$ cat src/rtl/song_sequencer_pkg.sv
// Shared definitions for the song sequencer: FSM states, ROM entry codes and
// the note-length decoder.
package song_sequencer_pkg;

   localparam int unsigned DUR_WIDTH = 26;

   typedef enum logic [2:0] {
      StIdle  = 3'd0,
      StFetch = 3'd1,
      StWait  = 3'd2,
      StPlay  = 3'd3,
      StDone  = 3'd4
   } seq_state_e;

   // Length code in rom_data[7:6]: number of beats the entry lasts
   localparam logic [1:0] LEN_1_BEAT  = 2'd0;
   localparam logic [1:0] LEN_2_BEATS = 2'd1;
   localparam logic [1:0] LEN_4_BEATS = 2'd2;
   localparam logic [1:0] LEN_8_BEATS = 2'd3;

   localparam logic [7:0] END_MARKER = 8'hFF;
   localparam logic [5:0] REST       = 6'd0;

   // Note duration in clock cycles; 8 * 2^22 still fits in DUR_WIDTH bits
   function automatic logic [DUR_WIDTH-1:0] note_cycles(input logic [1:0]           len_code,
                                                         input logic [DUR_WIDTH-1:0] beat);
      logic [DUR_WIDTH-1:0] w_dur;
      w_dur = beat;
      case (len_code)
         LEN_1_BEAT:  w_dur = beat;
         LEN_2_BEATS: w_dur = beat << 1;
         LEN_4_BEATS: w_dur = beat << 2;
         LEN_8_BEATS: w_dur = beat << 3;
         default:     w_dur = beat;
      endcase
      return w_dur;
   endfunction

endpackage

$ cat src/rtl/song_sequencer_beat_timer.sv
// Loadable note-duration down-counter plus the articulation-gap counter.
// Both flags look one edge ahead so the FSM can update its registered
// outputs on the same edge that the condition takes effect.
module song_sequencer_beat_timer
   import song_sequencer_pkg::*;
#(
   parameter int unsigned GAP_CYCLES = 262144
) (
   input  logic                 i_clk,
   input  logic                 i_reset,
   input  logic                 i_clear,
   input  logic                 i_load,
   input  logic                 i_run,
   input  logic [DUR_WIDTH-1:0] i_load_val,
   output logic                 o_expiring,
   output logic                 o_gap_elapsing
);

   localparam logic [DUR_WIDTH-1:0] GAP_VAL = DUR_WIDTH'(GAP_CYCLES);

   logic [DUR_WIDTH-1:0] r_count;
   logic [DUR_WIDTH-1:0] r_gap;

   // Clear beats load, load beats run; both counters stop at zero
   always_ff @(posedge i_clk or posedge i_reset) begin
      if (i_reset) begin
         r_count <= '0;
         r_gap   <= '0;
      end else if (i_clear) begin
         r_count <= '0;
         r_gap   <= '0;
      end else if (i_load) begin
         r_count <= i_load_val;
         r_gap   <= GAP_VAL;
      end else if (i_run) begin
         if (r_count != '0) r_count <= r_count - 1'b1;
         if (r_gap != '0)   r_gap   <= r_gap - 1'b1;
      end
   end

   // Last cycle of the note: the count hits zero on the coming edge
   assign o_expiring     = (r_count == DUR_WIDTH'(1));
   // Gap is over once the coming edge has passed
   assign o_gap_elapsing = (r_gap <= DUR_WIDTH'(1));

endmodule

$ cat src/rtl/song_sequencer.sv
// Song sequencer: walks an external synchronous song ROM, producing a note
// index and an articulated gate for the tone generator.
module song_sequencer
   import song_sequencer_pkg::*;
#(
   parameter int unsigned BEAT_CYCLES = 4194304,
   parameter int unsigned GAP_CYCLES  = 262144
) (
   input  logic       i_clk,
   input  logic       i_reset,
   input  logic       i_play,
   input  logic       i_loop,
   input  logic [7:0] i_rom_data,
   output logic [7:0] o_rom_addr,
   output logic [7:0] o_fullnote,
   output logic       o_note_gate,
   output logic       o_busy,
   output logic       o_song_end
);

   localparam logic [DUR_WIDTH-1:0] BEAT_VAL = DUR_WIDTH'(BEAT_CYCLES);

   seq_state_e r_state;
   logic [7:0] r_rom_addr;
   logic [7:0] r_fullnote;
   logic       r_note_gate;
   logic       r_busy;
   logic       r_song_end;

   logic                 w_is_marker;
   logic                 w_timer_load;
   logic                 w_timer_run;
   logic                 w_expiring;
   logic                 w_gap_elapsing;
   logic [DUR_WIDTH-1:0] w_load_val;

   assign w_is_marker  = (i_rom_data == END_MARKER);
   assign w_timer_load = (r_state == StWait) && !w_is_marker;
   assign w_timer_run  = (r_state == StPlay);
   assign w_load_val   = note_cycles(i_rom_data[7:6], BEAT_VAL);

   song_sequencer_beat_timer #(
      .GAP_CYCLES (GAP_CYCLES)
   ) u_beat_timer (
      .i_clk          (i_clk),
      .i_reset        (i_reset),
      .i_clear        (!i_play),
      .i_load         (w_timer_load),
      .i_run          (w_timer_run),
      .i_load_val     (w_load_val),
      .o_expiring     (w_expiring),
      .o_gap_elapsing (w_gap_elapsing)
   );

   // Sequencer FSM; play low overrides every other condition and rewinds
   always_ff @(posedge i_clk or posedge i_reset) begin
      if (i_reset) begin
         r_state     <= StIdle;
         r_rom_addr  <= '0;
         r_fullnote  <= '0;
         r_note_gate <= 1'b0;
         r_busy      <= 1'b0;
         r_song_end  <= 1'b0;
      end else if (!i_play) begin
         r_state     <= StIdle;
         r_rom_addr  <= '0;
         r_fullnote  <= '0;
         r_note_gate <= 1'b0;
         r_busy      <= 1'b0;
         r_song_end  <= 1'b0;
      end else begin
         r_song_end <= 1'b0;
         unique case (r_state)
            StIdle: begin
               r_state    <= StFetch;
               r_rom_addr <= '0;
               r_busy     <= 1'b1;
            end
            StFetch: begin
               r_state <= StWait;
            end
            StWait: begin
               r_note_gate <= 1'b0;
               if (w_is_marker) begin
                  r_song_end <= 1'b1;
                  if (i_loop) begin
                     // Previous note stays on fullnote through the refetch
                     r_state    <= StFetch;
                     r_rom_addr <= '0;
                  end else begin
                     r_state    <= StDone;
                     r_fullnote <= '0;
                     r_busy     <= 1'b0;
                  end
               end else begin
                  r_state    <= StPlay;
                  r_fullnote <= {2'b00, i_rom_data[5:0]};
               end
            end
            StPlay: begin
               if (w_expiring) begin
                  r_state     <= StFetch;
                  r_rom_addr  <= r_rom_addr + 8'd1;
                  r_note_gate <= 1'b0;
               end else if (w_gap_elapsing && (r_fullnote[5:0] != REST)) begin
                  r_note_gate <= 1'b1;
               end
            end
            StDone: begin
               r_fullnote  <= '0;
               r_note_gate <= 1'b0;
               r_busy      <= 1'b0;
            end
            default: begin
               r_state     <= StIdle;
               r_rom_addr  <= '0;
               r_fullnote  <= '0;
               r_note_gate <= 1'b0;
               r_busy      <= 1'b0;
            end
         endcase
      end
   end

   assign o_rom_addr  = r_rom_addr;
   assign o_fullnote  = r_fullnote;
   assign o_note_gate = r_note_gate;
   assign o_busy      = r_busy;
   assign o_song_end  = r_song_end;

endmodule
$ cat config.mk
export PLATFORM = ihp-sg13g2
export DESIGN_NAME = song_sequencer
export DESIGN_NICKNAME = d
export VERILOG_FILES = /design/src/rtl/song_sequencer_pkg.sv /design/src/rtl/song_sequencer_beat_timer.sv /design/src/rtl/song_sequencer.sv
export SDC_FILE = /design/constraint.sdc
export NUM_CORES = 1
export LEC_CHECK = 0
export BUFFER_PORTS_ARGS = -buffer_cell sg13g2_buf_2
export CAP_MARGIN = 0
export CORE_MARGIN = 20
export CORE_UTILIZATION = 50
export CTS_CLUSTER_SIZE = 6
export DETAILED_ROUTE_END_ITERATION = 7
export PLACE_DENSITY = 0.81
export SLEW_MARGIN = 10
export SYNTH_ARGS = -nofsm -noshare
export SYNTH_HDL_FRONTEND = slang
export SYNTH_SLANG_ARGS = --single-unit
$ cat constraint.sdc
create_clock -name i_clk -period 2.05 [get_ports i_clk]
set_input_delay 0.205 -clock i_clk [delete_from_list [all_inputs] [get_ports i_clk]]
set_output_delay 0.205 -clock i_clk [all_outputs]
set_load 0.02 [all_outputs]
=== Word level (Yosys, flattened, before mapping) ===
Cells that the tools add are included.

* Latch bits: 0
* Output and inout port bits: 19
* ROM bits: 0
* Memory bits (writable): 0
* Register bits: 74
* Word-level logic and storage cells: 88
* Memories kept: 0
* Input port bits: 12

* Equal/unequal tests: 23
* Reductions and logical operators: 19
* Div/mod/pow operators: 0
* Bitwise gates (word level): 0
* Magnitude comparators: 1
* Shift operators: 0
* Multiplexer cells: 34
* Add/sub/neg operators: 3
* Multiply operators: 0

{| class="wikitable"
|+ Operator list
! kind !! number
|-
| 26-bit two-way mux || 8
|-
| 26-bit one-hot mux with 4 select lines || 1
|-
| 8-bit two-way mux || 7
|-
| 26-bit nonzero test || 2
|-
| 26-bit by 1-bit subtractor with 26-bit output, second input constant || 2
|-
| 26-bit by 1-bit equality test with 1-bit output, second input constant || 1
|-
| 26-bit by 1-bit <= comparator with 1-bit output, second input constant || 1
|-
| 8-bit one-hot mux with 3 select lines || 1
|-
| 8-bit one-hot mux with 2 select lines || 1
|-
| 3-bit one-hot mux with 5 select lines || 1
|-
| 3-bit two-way mux || 4
|-
| 3-bit != test, second input constant || 4
|-
| 2-bit != test, second input constant || 5
|-
| 2-bit AND reduction || 5
|-
| 1-bit two-way mux || 9
|-
| 3-bit by 1-bit != test with 1-bit output, second input constant || 3
|-
| 8-bit by 1-bit adder with 8-bit output, second input constant || 1
|-
| 8-bit equality test, second input constant || 1
|-
| 4-bit != test, second input constant || 2
|-
| 3-bit by 2-bit equality test with 1-bit output, second input constant || 2
|-
| 6-bit nonzero test || 1
|-
| 2-bit OR reduction || 3
|-
| 2-bit equality test, second input constant || 2
|-
| 4-bit AND reduction || 1
|-
| other kinds (11) || 12
|}

=== Depth between registers and ports, before layout ===
Gate-level depths: netlist of the first run.

* Word-level depth: 6
* Depth in mapped cells: 9
* Depth with buffers taken out: 6

=== Modules after synthesis ===
From an unflattened synthesis of the first run, not the netlist that was laid out.

* Cell total of the unflattened synthesis: 455
* Area, all modules: 7378.7 um^2

{| class="wikitable"
|+ By module, submodules not included
! module !! cells an instance !! area an instance (um^2) !! sequential area each (um^2) !! instances
|-
| song_sequencer_beat_timer || 331 || 5421.3 || 2547.4 || 1
|-
| song_sequencer || 124 || 1957.4 || 979.8 || 1
|}

=== Least setup slack after synthesis of the first run ===
Ideal clock, no wire load.

* Kind: reg-to-reg
* From: reg u_beat_timer.r_count[16]
* To: reg r_rom_addr[2] (netlist: o_rom_addr[2])
* Setup time: 0.129 ns
* Arrival: 1.291 ns
* Clock period less this slack: 1.420 ns
* Buffers on the path: 1
* Setup slack: 0.630 ns
* Required time: 1.921 ns
* Cell stages (with the launch flop): 8
* Path through: dfrbpq_1 -> nor4_2 -> nand4_1 -> nor4_2 -> o21ai_1 -> buf_4 -> or3_1 -> a21oi_1

* Word-level cells in the longest chain between the ends: 3

{| class="wikitable"
|+ Ends and longest elaborated chain
! element !! line !! source
|-
| start, declared || song_sequencer_beat_timer.sv:21 || <nowiki>logic [DUR_WIDTH-1:0] r_count;</nowiki>
|-
| start signal, assigned || song_sequencer_beat_timer.sv:33 || <nowiki>r_count <= i_load_val;</nowiki>
|-
| start signal, assigned || song_sequencer_beat_timer.sv:36 || <nowiki>if (r_count != '0) r_count <= r_count - 1'b1;</nowiki>
|-
| 26-bit by 1-bit equality test with 1-bit output || song_sequencer_beat_timer.sv:42 || <nowiki>assign o_expiring = (r_count == DUR_WIDTH'(1));</nowiki>
|-
| 3-bit != test (no source line) || -- ||
|-
| 4-bit AND reduction (no source line) || -- ||
|-
| end signal, assigned || song_sequencer.sv:103 || <nowiki>r_rom_addr <= r_rom_addr + 8'd1;</nowiki>
|-
| end, declared || song_sequencer.sv:24 || <nowiki>logic [7:0] r_rom_addr;</nowiki>
|}

No other way between the ends.
A chain may end at the register's enable or synchronous reset.

=== Final worst setup path of the first run ===
* From: reg u_beat_timer.r_count[16]
* To: reg r_rom_addr[7] (netlist: o_rom_addr[7])

Same word-level chain as after synthesis.

==> results of run 1 <==
-- per-layer routing --
metal / global-route usage (%) / up-vias / share of wire, %
Metal2: 17.1 / 1410 / 55
Metal5: 0 / - / 0
Metal3: 9.51 / 98 / 41
Metal1: - / 1630 / -
Metal4: 0 / 0 / 4.4
-- how the worst max path moves through the flow --
stage               slack, ps                                   end
floorplan                 380                    o_busy$_DFFE_PP0P_
global placement          440             o_rom_addr[7]$_DFFE_PP0P_
detailed placement        360             o_rom_addr[7]$_DFFE_PP0P_
CTS                       370             o_rom_addr[7]$_DFFE_PP0P_
global route              190  u_beat_timer.r_count[14]$_DFFE_PP0P_
finish                    360             o_rom_addr[7]$_DFFE_PP0P_
-- metrics by stage --
step                util, %  cells  hold WS, ps  setup WS (ps)
CTS                    57.6    485         44.9            369
detailed placement     54.3    460          268            358
finish                 57.6    485         55.2            363
floorplan                 -    418          255            383
global route           57.6    485         44.6            187
global placement       54.3    460          267            439
-- flip-flops by register name, indices dropped and copies added, names as in the netlist --
register,flops
u_beat_timer.r_gap,26
o_song_end,1
o_note_gate,1
r_state,3
u_beat_timer.r_count,26
o_busy,1
o_rom_addr,8
o_fullnote,6
-- kinds of logic (layout without fill, tap and decap cells) --
family	count (synthesis)	in the layout
simple gates	207	207
flops	72	72
mux	1	1
other cells	1	2
buf+inv	35	102
compound gates	73	73
xor+xnor	28	28
-- synthesized netlist by cell type, drive strengths merged, types with 10 or more instances --
cell | count | area (um2)
or3 | 15 | 200
nand2 | 25 | 181
nor3 | 24 | 218
or2 | 16 | 145
xnor2 | 18 | 261
inv | 18 | 98.0
dfrbpq | 72 | 3530
nor2 | 54 | 392
xor2 | 10 | 145
buf | 17 | 134
nor4 | 19 | 240
o21ai | 31 | 281
a21oi | 30 | 272
-- layout make-up --
| cell class | instances | area, um2 |
|---|---|---|
| Multi-Input combinational cell | 309 | 3070 |
| Inverter | 18 | 98.0 |
| Sequential cell | 72 | 3530 |
| Clock buffer | 17 | 392 |
| Fill cell | 711 | 5600 |
| Clock inverter | 8 | 43.5 |
| Timing Repair Buffer | 59 | 481 |
| Tie cell | 2 | 14.5 |
-- power by group --
group / internal (uW) / switching [uW]
logic: 280 / 363
clock network: 599 / 376
registers: 2040 / 58.7
total: 2920 / 797
-- tightest hold or removal path, stage by stage --
cell and delay [ps]:
buf_2 90, inv_1 40, a21oi_1 30
==> impl_metrics.toml, run 1 <==
[power]
power_density_nw_per_um2 = 487
power.total_uw = 3720
power.leakage_uw = 0.389
ir_drop_mv = 8.75

[clock_tree]
cts_resized = 0
cts_tree = "done"
root_buffer = "buf_4"
clock_path_buffers = 2
clkTransAtPathRegs_ps = 30
htreeDepth = 4
numCtsBuffers = 17
hold_buffers = 0
insertion_delay_ps = 340
post-cts-setup-buffer-count = 0
clock_sinks = 72

[placement]
dpl-instance-area_um2 = 7190
globalplace.congestion = 0.481
portBuffers = 28
dp_hpwl_um = 8700

[route]
drt-total-wl_um = 11100
dr_wl_metal4_um = 491
vias_per_cell = 6.47
first_iter_violations = 165
wl_per_cell_um = 22.9
wl_metal2_um = 6080
first_pass_iters = 4
vias = 3138
drc = 0
antenna_left = 0
routed-wl-metal3_um = 4550

[min_path]
hold_end = "u_beat_timer.r_gap[18]$_DFFE_PP0P_"
min_from = "i_play"
min_path_type = "primary input to register"
hold-path-cell-count = 3

[synthesis]
synthCells = 417
synth.avg_cell_area_um2 = 16.4
synthSimpleGateAreaFrac_pct = 28.5
synth-seq-area-share_pct = 51.6
synth_seq_cells = 72
synth_compound_area_share_pct = 10.1
synth_comb_area_leader = "simple AND/OR/NAND/NOR gates"
post_synth_num_cell_types = 30
muxShareOfSynthArea_pct = 0.265
syn-cell-area_um2 = 6830
synth_warnings = 1
yosys.area_share.xor_xnor_pct = 5.95
synthFlopType = "dfrbpq_1"

[critical_path]
critPathMaxFanout = 8
critPathCaptureType = "register"
cp_data_arrival_time_ps = 1890
crit_type = "register to register"
required_ps = 2250
max_stage_delay_ps = 240
start_kind = "register"
cp_num_buf_inv = 2
reg2reg_slack_ps = 360
cp_slowest_cell = "nor4_2"
cp_cell_sequence = "nor4_2 -> nand4_1 -> nor4_2 -> o21ai_1 -> buf_1 -> buf_1 -> o21ai_1 -> a21oi_1"
r2r_cells = 8
crit_family = "simple AND/OR/NAND/NOR gates"
crit_start = "u_beat_timer.r_count[16]$_DFFE_PP0P_"
cp.depth = 8
r2r_end = "o_rom_addr[7]$_DFFE_PP0P_"
r2r_start = "u_beat_timer.r_count[16]$_DFFE_PP0P_"

[die]
start_util_pct = 51.7
ios = 31
die_h_um = 157
rows = 30
die_area_um2 = 24600
fp.dieW_um = 157
coreArea_um2 = 13200
nWellTaps = 0

[outcome]
run_status = "finished, violations left"
violations = "max-fanout violations"

[global_routing]
grt_pass1_wl_um = 18200
grt_usage_pct = 6.43
antenna_found_initial = 0
overflow = 0
grt_pass1_vias = 3057
grt_max_degree = 17

[timing]
skew_ps = 6.20
timing.final.crit_share_pct = 82.3
relSlewSlack_pct = 84.2
max_freq_ghz = 0.593
drv_fanout = 1
period_needed_ps = 1690
slew_violations = 0
final.setup.tns_ps = 0
rsz0062_at_grt = "false"
tightest_slew_ps = 395
hold_viol_final = 0
setup_violations = 0

[layout]
antenna_cells = 0
finalInstanceArea_um2 = 7620
syn2layout_area_growth_pct = 11.5
layout_common_cells = "dfrbpq_1 (72), nor2_1 (54), o21ai_1 (31), a21oi_1 (30), buf_1 (30)"
layout-drive-gt1-share_pct = 11.1
final_common_cell = "dfrbpq_1"
final_nets = 491

[job]
maxCapViolations = 0
Power figures use the tool's default switching activity.
==> inputs of run 2 (changes only) <==
--- a/config.mk
+++ b/config.mk
@@ -5,13 +5,14 @@
 export SDC_FILE = /design/constraint.sdc
 export NUM_CORES = 1
 export LEC_CHECK = 0
+export ABC_AREA = 1
 export BUFFER_PORTS_ARGS = -buffer_cell sg13g2_buf_2
 export CAP_MARGIN = 0
 export CORE_MARGIN = 20
 export CORE_UTILIZATION = 50
 export CTS_CLUSTER_SIZE = 6
 export DETAILED_ROUTE_END_ITERATION = 7
-export PLACE_DENSITY = 0.81
+export PLACE_DENSITY = 0.84
 export SLEW_MARGIN = 10
 export SYNTH_ARGS = -nofsm -noshare
 export SYNTH_HDL_FRONTEND = slang
==> constraint.sdc (replaced) <==
create_clock -name i_clk -period 1.37 [get_ports i_clk]
set_input_delay 0.137 -clock i_clk [delete_from_list [all_inputs] [get_ports i_clk]]
set_output_delay 0.137 -clock i_clk [all_outputs]
set_load 0.02 [all_outputs]
==> run 2 against run 1 <==
Net effect: highest routed layer unchanged; largest cell class unchanged; non-clock buffer count increased by 61; combinational power rose to 7.6 times the previous value; count of clock-buffer cells in the layout is the same; register-to-register slack lost 510 ps; wire length increased by 26%; the flow finishes with violations (max-fanout violations, negative setup slack); fmax up 11%; sequential share of layout area is 6.4 points lower; global-route usage is 0.46 points higher; flip-flop and latch count unchanged; synthesized cell count increased by 26%.
==> impl_metrics.toml, run 2 <==
[job]
maxCapViolations = 0

[global_routing]
metal3_usage_pct = 10.4
use_metal2_pct = 18.2
grt_use_metal4_pct = 0
overflow = 0
grt_usage_pct = 6.89
grt_pass1_wl_um = 21300
top_usage_layer = "Metal2"
antenna_found_initial = 0
grt_max_degree = 17
grt_pass1_vias = 3583

[critical_path]
r2r_start = "u_beat_timer.r_gap[2]$_DFFE_PP0P_"
critPathMaxFanout = 4
critPathCaptureType = "register"
cp_data_arrival_time_ps = 1670
crit_family = "simple AND/OR/NAND/NOR gates"
reg2reg_slack_ps = -140
r2r_cells = 11
cp_slowest_cell = "dfrbpq_2"
cp_num_buf_inv = 2
required_ps = 1520
r2r_end = "u_beat_timer.r_gap[12]$_DFFE_PP0P_"
start_kind = "register"
crit_start = "u_beat_timer.r_gap[2]$_DFFE_PP0P_"
crit_type = "register to register"
cp_cell_sequence = "nor3_2 -> nand2_2 -> nor3_2 -> nand2_2 -> buf_2 -> nor2_2 -> buf_1 -> nand2_1 -> a21oi_1 -> nand2_1 -> o21ai_1"
max_stage_delay_ps = 200

[clock_tree]
clock_path_buffers = 2
root_buffer = "buf_4"
clock_sinks = 72
htreeDepth = 4
numCtsBuffers = 17
cts_tree = "done"
clkTransAtPathRegs_ps = 40
insertion_delay_ps = 330

[min_path]
min_path_type = "primary input to register"
hold-path-cell-count = 3
min_from = "i_play"
hold_end = "o_song_end$_DFF_PP0_"

[synthesis]
yosys.area.top_type_share_pct = 48.0
synth-seq-area-share_pct = 48.0
yosys-top-cells-area = "dfrbpq_1 (48%), nand2_1 (9.2%), o21ai_1 (8.0%), nand3_1 (6.3%), inv_1 (5.6%)"
synthFlopType = "dfrbpq_1"
muxShareOfSynthArea_pct = 0
synth_common_cells = "nand2_1 (93), inv_1 (76), dfrbpq_1 (72), o21ai_1 (65), nor2_1 (52)"
synth_top_area_cell = "dfrbpq_1"
synth_compound_area_share_pct = 9.95
synth_warnings = 1
synthSimpleGateAreaFrac_pct = 28.5
yosysMostFrequentCell = "nand2_1"
synth_comb_area_leader = "simple AND/OR/NAND/NOR gates"
yosys.area_share.xor_xnor_pct = 5.14
synth_seq_cells = 72
synthCells = 526
synth.avg_cell_area_um2 = 14.0
post_synth_num_cell_types = 27
syn-cell-area_um2 = 7350

[layout]
fillCellCount = 688
final_nets = 660
final_common_cell = "nand2_1"
finalInstanceArea_um2 = 8880
syn2layout_area_growth_pct = 20.8
layout_common_cells = "nand2_1 (86), inv_1 (81), buf_1 (70), o21ai_1 (65), dfrbpq_1 (65)"
final_util_pct = 62.6
antenna_cells = 0
layout-drive-gt1-share_pct = 16.8

[timing]
skew_ps = 6.23
slew_violations = 0
setup_violations = 5
drv_fanout = 1
max_freq_ghz = 0.660
timing.final.crit_share_pct = 111
rsz0062_at_grt = "true"
relSlewSlack_pct = 87.8
tightest_slew_ps = 306
fin_ws_ps = -144
period_needed_ps = 1510
hold_viol_final = 0
holdWs_ps = 20.6

[die]
fp.dieW_um = 161
nWellTaps = 0
rows = 31
die_h_um = 161
die_area_um2 = 26000
ios = 31
coreArea_um2 = 14200
start_util_pct = 51.8

[placement]
portBuffers = 28
dp_hpwl_um = 10000
globalplace.congestion = 0.482
dpl-instance-area_um2 = 7950

[route]
first_iter_violations = 250
vias = 3918
vias_per_cell = 5.99
drc = 0
wl_per_cell_um = 21.4
antenna_left = 0
drt-total-wl_um = 14000
first_pass_iters = 4

[power]
ir_drop_mv = 19.0
power.leakage_uw = 0.394
power_density_nw_per_um2 = 1150

[outcome]
violations = "max-fanout violations, negative setup slack"
run_status = "finished, violations left"
==> run 2: changes by cell type after synthesis, moves of 12 or more <==
cell     delta
inv_1      +58
nor3_1     -15
a21oi_1    -16
or2_1      -15
o21ai_1    +34
nor4_1     -12
nand2_1    +68
nand3_1    +45
==> run 2: final cells by class <==
class | instances | area (um2) | share of cell area (%)
Inverter | 78 | 437 | 4.93
Timing Repair Buffer | 120 | 1150 | 12.9
Clock inverter | 8 | 43.5 | 0.491
Tie cell | 2 | 14.5 | 0.164
Multi-Input combinational cell | 357 | 3300 | 37.2
Sequential cell | 72 | 3540 | 39.9
Clock buffer | 17 | 392 | 4.42
==> run 2: how the worst max path moves through the flow <==
| stage | endpoint | slack, ps | cells past startpoint |
|---|---|---|---|
| after global placement | u_beat_timer.r_gap[10]$_DFFE_PP0P_ | 6 | 10 |
| after detailed placement | u_beat_timer.r_count[16]$_DFFE_PP0P_ | -50 | 12 |
| after global routing | u_beat_timer.r_gap[12]$_DFFE_PP0P_ | -180 | 11 |
| after floorplan | u_beat_timer.r_count[20]$_DFFE_PP0P_ | -60 | 12 |
| after CTS | u_beat_timer.r_count[16]$_DFFE_PP0P_ | -7 | 12 |
| final | u_beat_timer.r_gap[12]$_DFFE_PP0P_ | -140 | 11 |
==> run 2: per-stage QoR <==
stage / cells / setup WS (ps) / power, uW / setup TNS, ps
floorplan: 527 / -64.5 / 6920 / -1280
global placement: 603 / 6.41 / 7820 / 0
detailed placement: 603 / -46.6 / 8040 / -523
CTS: 635 / -7.27 / 9670 / -7.38
global route: 654 / -175 / 10800 / -2580
finish: 654 / -144 / 10200 / -209
==> run 2: cells by family after synthesis <==
kind of cell / after synthesis
AOI/OAI and AO/OA: 80
xor gates and xnor gates: 26
buffers and inverters: 96
DFF: 72
other: 1
and+or+nand+nor: 251
==> run 2: worst register-to-register path, stage delays in order, from the launching register on <==
cell and delay (ps):
dfrbpq_2 200, nor3_2 120, nand2_2 80, nor3_2 120, nand2_2 80, buf_2 110, nor2_2 100, buf_1 100
nand2_1 100, a21oi_1 150, nand2_1 80, o21ai_1 100
==> run 2: power by group <==
| group | internal, uW | total [uW] | switching (uW) |
|---|---|---|---|
| Sequential | 3590 | 3820 | 232 |
| Combinational | 2020 | 4880 | 2860 |
| Clock | 896 | 1470 | 576 |
==> run 2: routing by layer <==
| metal | up-vias | wire (um) | share of wire, % |
|---|---|---|---|
| Metal5 | - | 0 | 0 |
| Metal4 | 0 | 753 | 5.4 |
| Metal3 | 163 | 5500 | 39 |
| Metal2 | 1771 | 7750 | 55 |
| Metal1 | 1984 | - | - |
==> run 2: timing repair <==
item                       4_1_cts  5_1_grt
hold endpoints to repair         4        1
pin swaps                        3       15
cloned                           0        0
setup endpoints to repair       30       60
setup buffers                    3       18
hold buffers                     4        1
resized for setup               12       36
==> inputs of run 3 (changes only) <==
--- a/config.mk
+++ b/config.mk
@@ -13,6 +13,7 @@
 export CTS_CLUSTER_SIZE = 6
 export DETAILED_ROUTE_END_ITERATION = 7
 export PLACE_DENSITY = 0.84
+export RECOVER_POWER = 50
 export SLEW_MARGIN = 10
 export SYNTH_ARGS = -nofsm -noshare
 export SYNTH_HDL_FRONTEND = slang
==> run 3 against run 2 <==
Net effect: the run still ends with max-fanout violations, negative setup slack unresolved; worst hold slack is essentially flat; final cell count is the same; combinational power is essentially flat; clock power is essentially flat; first-iteration DRC count shrank 0.40%; critical path type unchanged; critical endpoint unchanged; highest routed layer unchanged.
==> impl_metrics.toml, run 3 (same netlist as run 2, synthesis figures left out) <==
[clock_tree]
clock_sinks = 72
insertion_delay_ps = 330
cts_tree = "done"
root_buffer = "buf_4"
htreeDepth = 4
clock_path_buffers = 2
numCtsBuffers = 17
clkTransAtPathRegs_ps = 40

[timing]
rsz0062_at_grt = "true"
hold_viol_final = 0
fin_ws_ps = -144
relSlewSlack_pct = 87.8
max_freq_ghz = 0.660
drv_fanout = 1
slew_violations = 0
timing.final.crit_share_pct = 111
period_needed_ps = 1510
setup_violations = 5
tightest_slew_ps = 306
skew_ps = 6.24

[placement]
portBuffers = 28
dp_hpwl_um = 10000
globalplace.congestion = 0.482

[critical_path]
critPathCaptureType = "register"
critPathMaxFanout = 4
cp_data_arrival_time_ps = 1670
reg2reg_slack_ps = -140
required_ps = 1520
r2r_cells = 11
r2r_end = "u_beat_timer.r_gap[12]$_DFFE_PP0P_"
crit_type = "register to register"
start_kind = "register"
r2r_start = "u_beat_timer.r_gap[2]$_DFFE_PP0P_"

[layout]
layout-drive-gt1-share_pct = 16.5
layout_common_cells = "nand2_1 (86), inv_1 (82), buf_1 (71), o21ai_1 (65), dfrbpq_1 (65)"
fillCellCount = 689
final_nets = 660
antenna_cells = 0
syn2layout_area_growth_pct = 20.8
final_common_cell = "nand2_1"
final_util_pct = 62.6

[global_routing]
grt_usage_pct = 6.89
grt_pass1_vias = 3583
grt_pass1_wl_um = 21300
antenna_found_initial = 0
grt_max_degree = 17
overflow = 0

[die]
die_h_um = 161
start_util_pct = 51.8
fp.dieW_um = 161
die_area_um2 = 26000
ios = 31
nWellTaps = 0
rows = 31
coreArea_um2 = 14200

[power]
ir_drop_mv = 19.0
power.total_uw = 10200
power_density_nw_per_um2 = 1150
power.leakage_uw = 0.394

[route]
routed-wl-metal3_um = 5500
antenna_left = 0
drc = 0
wl_per_cell_um = 21.4
dr_wl_metal4_um = 735
vias = 3917
wl_metal2_um = 7760
first_iter_violations = 249
drt-total-wl_um = 14000
first_pass_iters = 4
vias_per_cell = 5.99

[outcome]
violations = "max-fanout violations, negative setup slack"
run_status = "finished, violations left"

[min_path]
hold_end = "o_song_end$_DFF_PP0_"
hold-path-cell-count = 3
min_from = "i_play"
min_path_type = "primary input to register"

[job]
maxCapViolations = 0
==> run 3: cell types whose count changed in the layout (fill, tap and decap cells not counted) <==
cell   delta
buf_1     +1
inv_2     -1
inv_1     +1
buf_2     -1
==> run 3: worst max path at each step <==
stage	start	to	slack, ps	cells past startpoint
detailed placement	u_beat_timer.r_count[4]$_DFFE_PP0P_	u_beat_timer.r_count[16]$_DFFE_PP0P_	-50	12
floorplan	u_beat_timer.r_count[1]$_DFFE_PP0P_	u_beat_timer.r_count[20]$_DFFE_PP0P_	-60	12
global placement	i_rom_data[0]	u_beat_timer.r_gap[10]$_DFFE_PP0P_	6	10
finish	u_beat_timer.r_gap[2]$_DFFE_PP0P_	u_beat_timer.r_gap[12]$_DFFE_PP0P_	-140	11
global route	u_beat_timer.r_gap[2]$_DFFE_PP0P_	u_beat_timer.r_gap[12]$_DFFE_PP0P_	-180	11
CTS	u_beat_timer.r_count[2]$_DFFE_PP0P_	u_beat_timer.r_count[16]$_DFFE_PP0P_	-7	12
==> run 3: cell type report <==
class	count	area, um2	area share [%]
Sequential cell	72	3540	39.9
Multi-Input combinational cell	357	3300	37.2
Timing Repair Buffer	120	1140	12.9
Inverter	78	435	4.91
Clock buffer	17	392	4.42
Clock inverter	8	43.5	0.491
Tie cell	2	14.5	0.164
==> run 3: per-stage QoR <==
step                      setup slack (ps)  TNS (ps)  hold slack [ps]  std cells  area [um2]
after CTS                            -7.27     -7.38             4.02        635        8520
after detailed placement             -46.6      -523              267        603        7950
after global placement                6.41         0              265        603        7950
final                                 -144      -206             20.4        654        8870
after floorplan                      -64.5     -1280              238        527        7360
after global routing                  -175     -2580             4.01        654        8870
==> run 3: critical path: stages, from the launching register on <==
cell,delay (ps)
dfrbpq_2,200
nor3_2,120
nand2_2,80
nor3_2,120
nand2_2,80
buf_2,110
nor2_2,100
buf_1,100
nand2_1,100
a21oi_1,150
nand2_1,80
o21ai_1,100
==> run 3: repair_timing <==
item / in CTS / in global routing
endpoints found under the setup margin: 30 / 60
hold buffers: 4 / 1
resized for setup: 12 / 36
hold endpoints to repair: 4 / 1
pin swaps: 3 / 15
setup buffers: 3 / 18
==> run 3: metal layers <==
metal,part of all wire [%],up-vias,global-route usage [%]
Metal2,55,1771,18.2
Metal5,0,-,0
Metal3,39,162,10.4
Metal1,-,1984,-
Metal4,5.3,0,0
==> run 3: report_power, final <==
part           total, uW  internal, uW  switching, uW
Sequential          3820          3590            233
Combinational       4880          2020           2860
Clock               1470           896            575
Total              10200          6510           3670
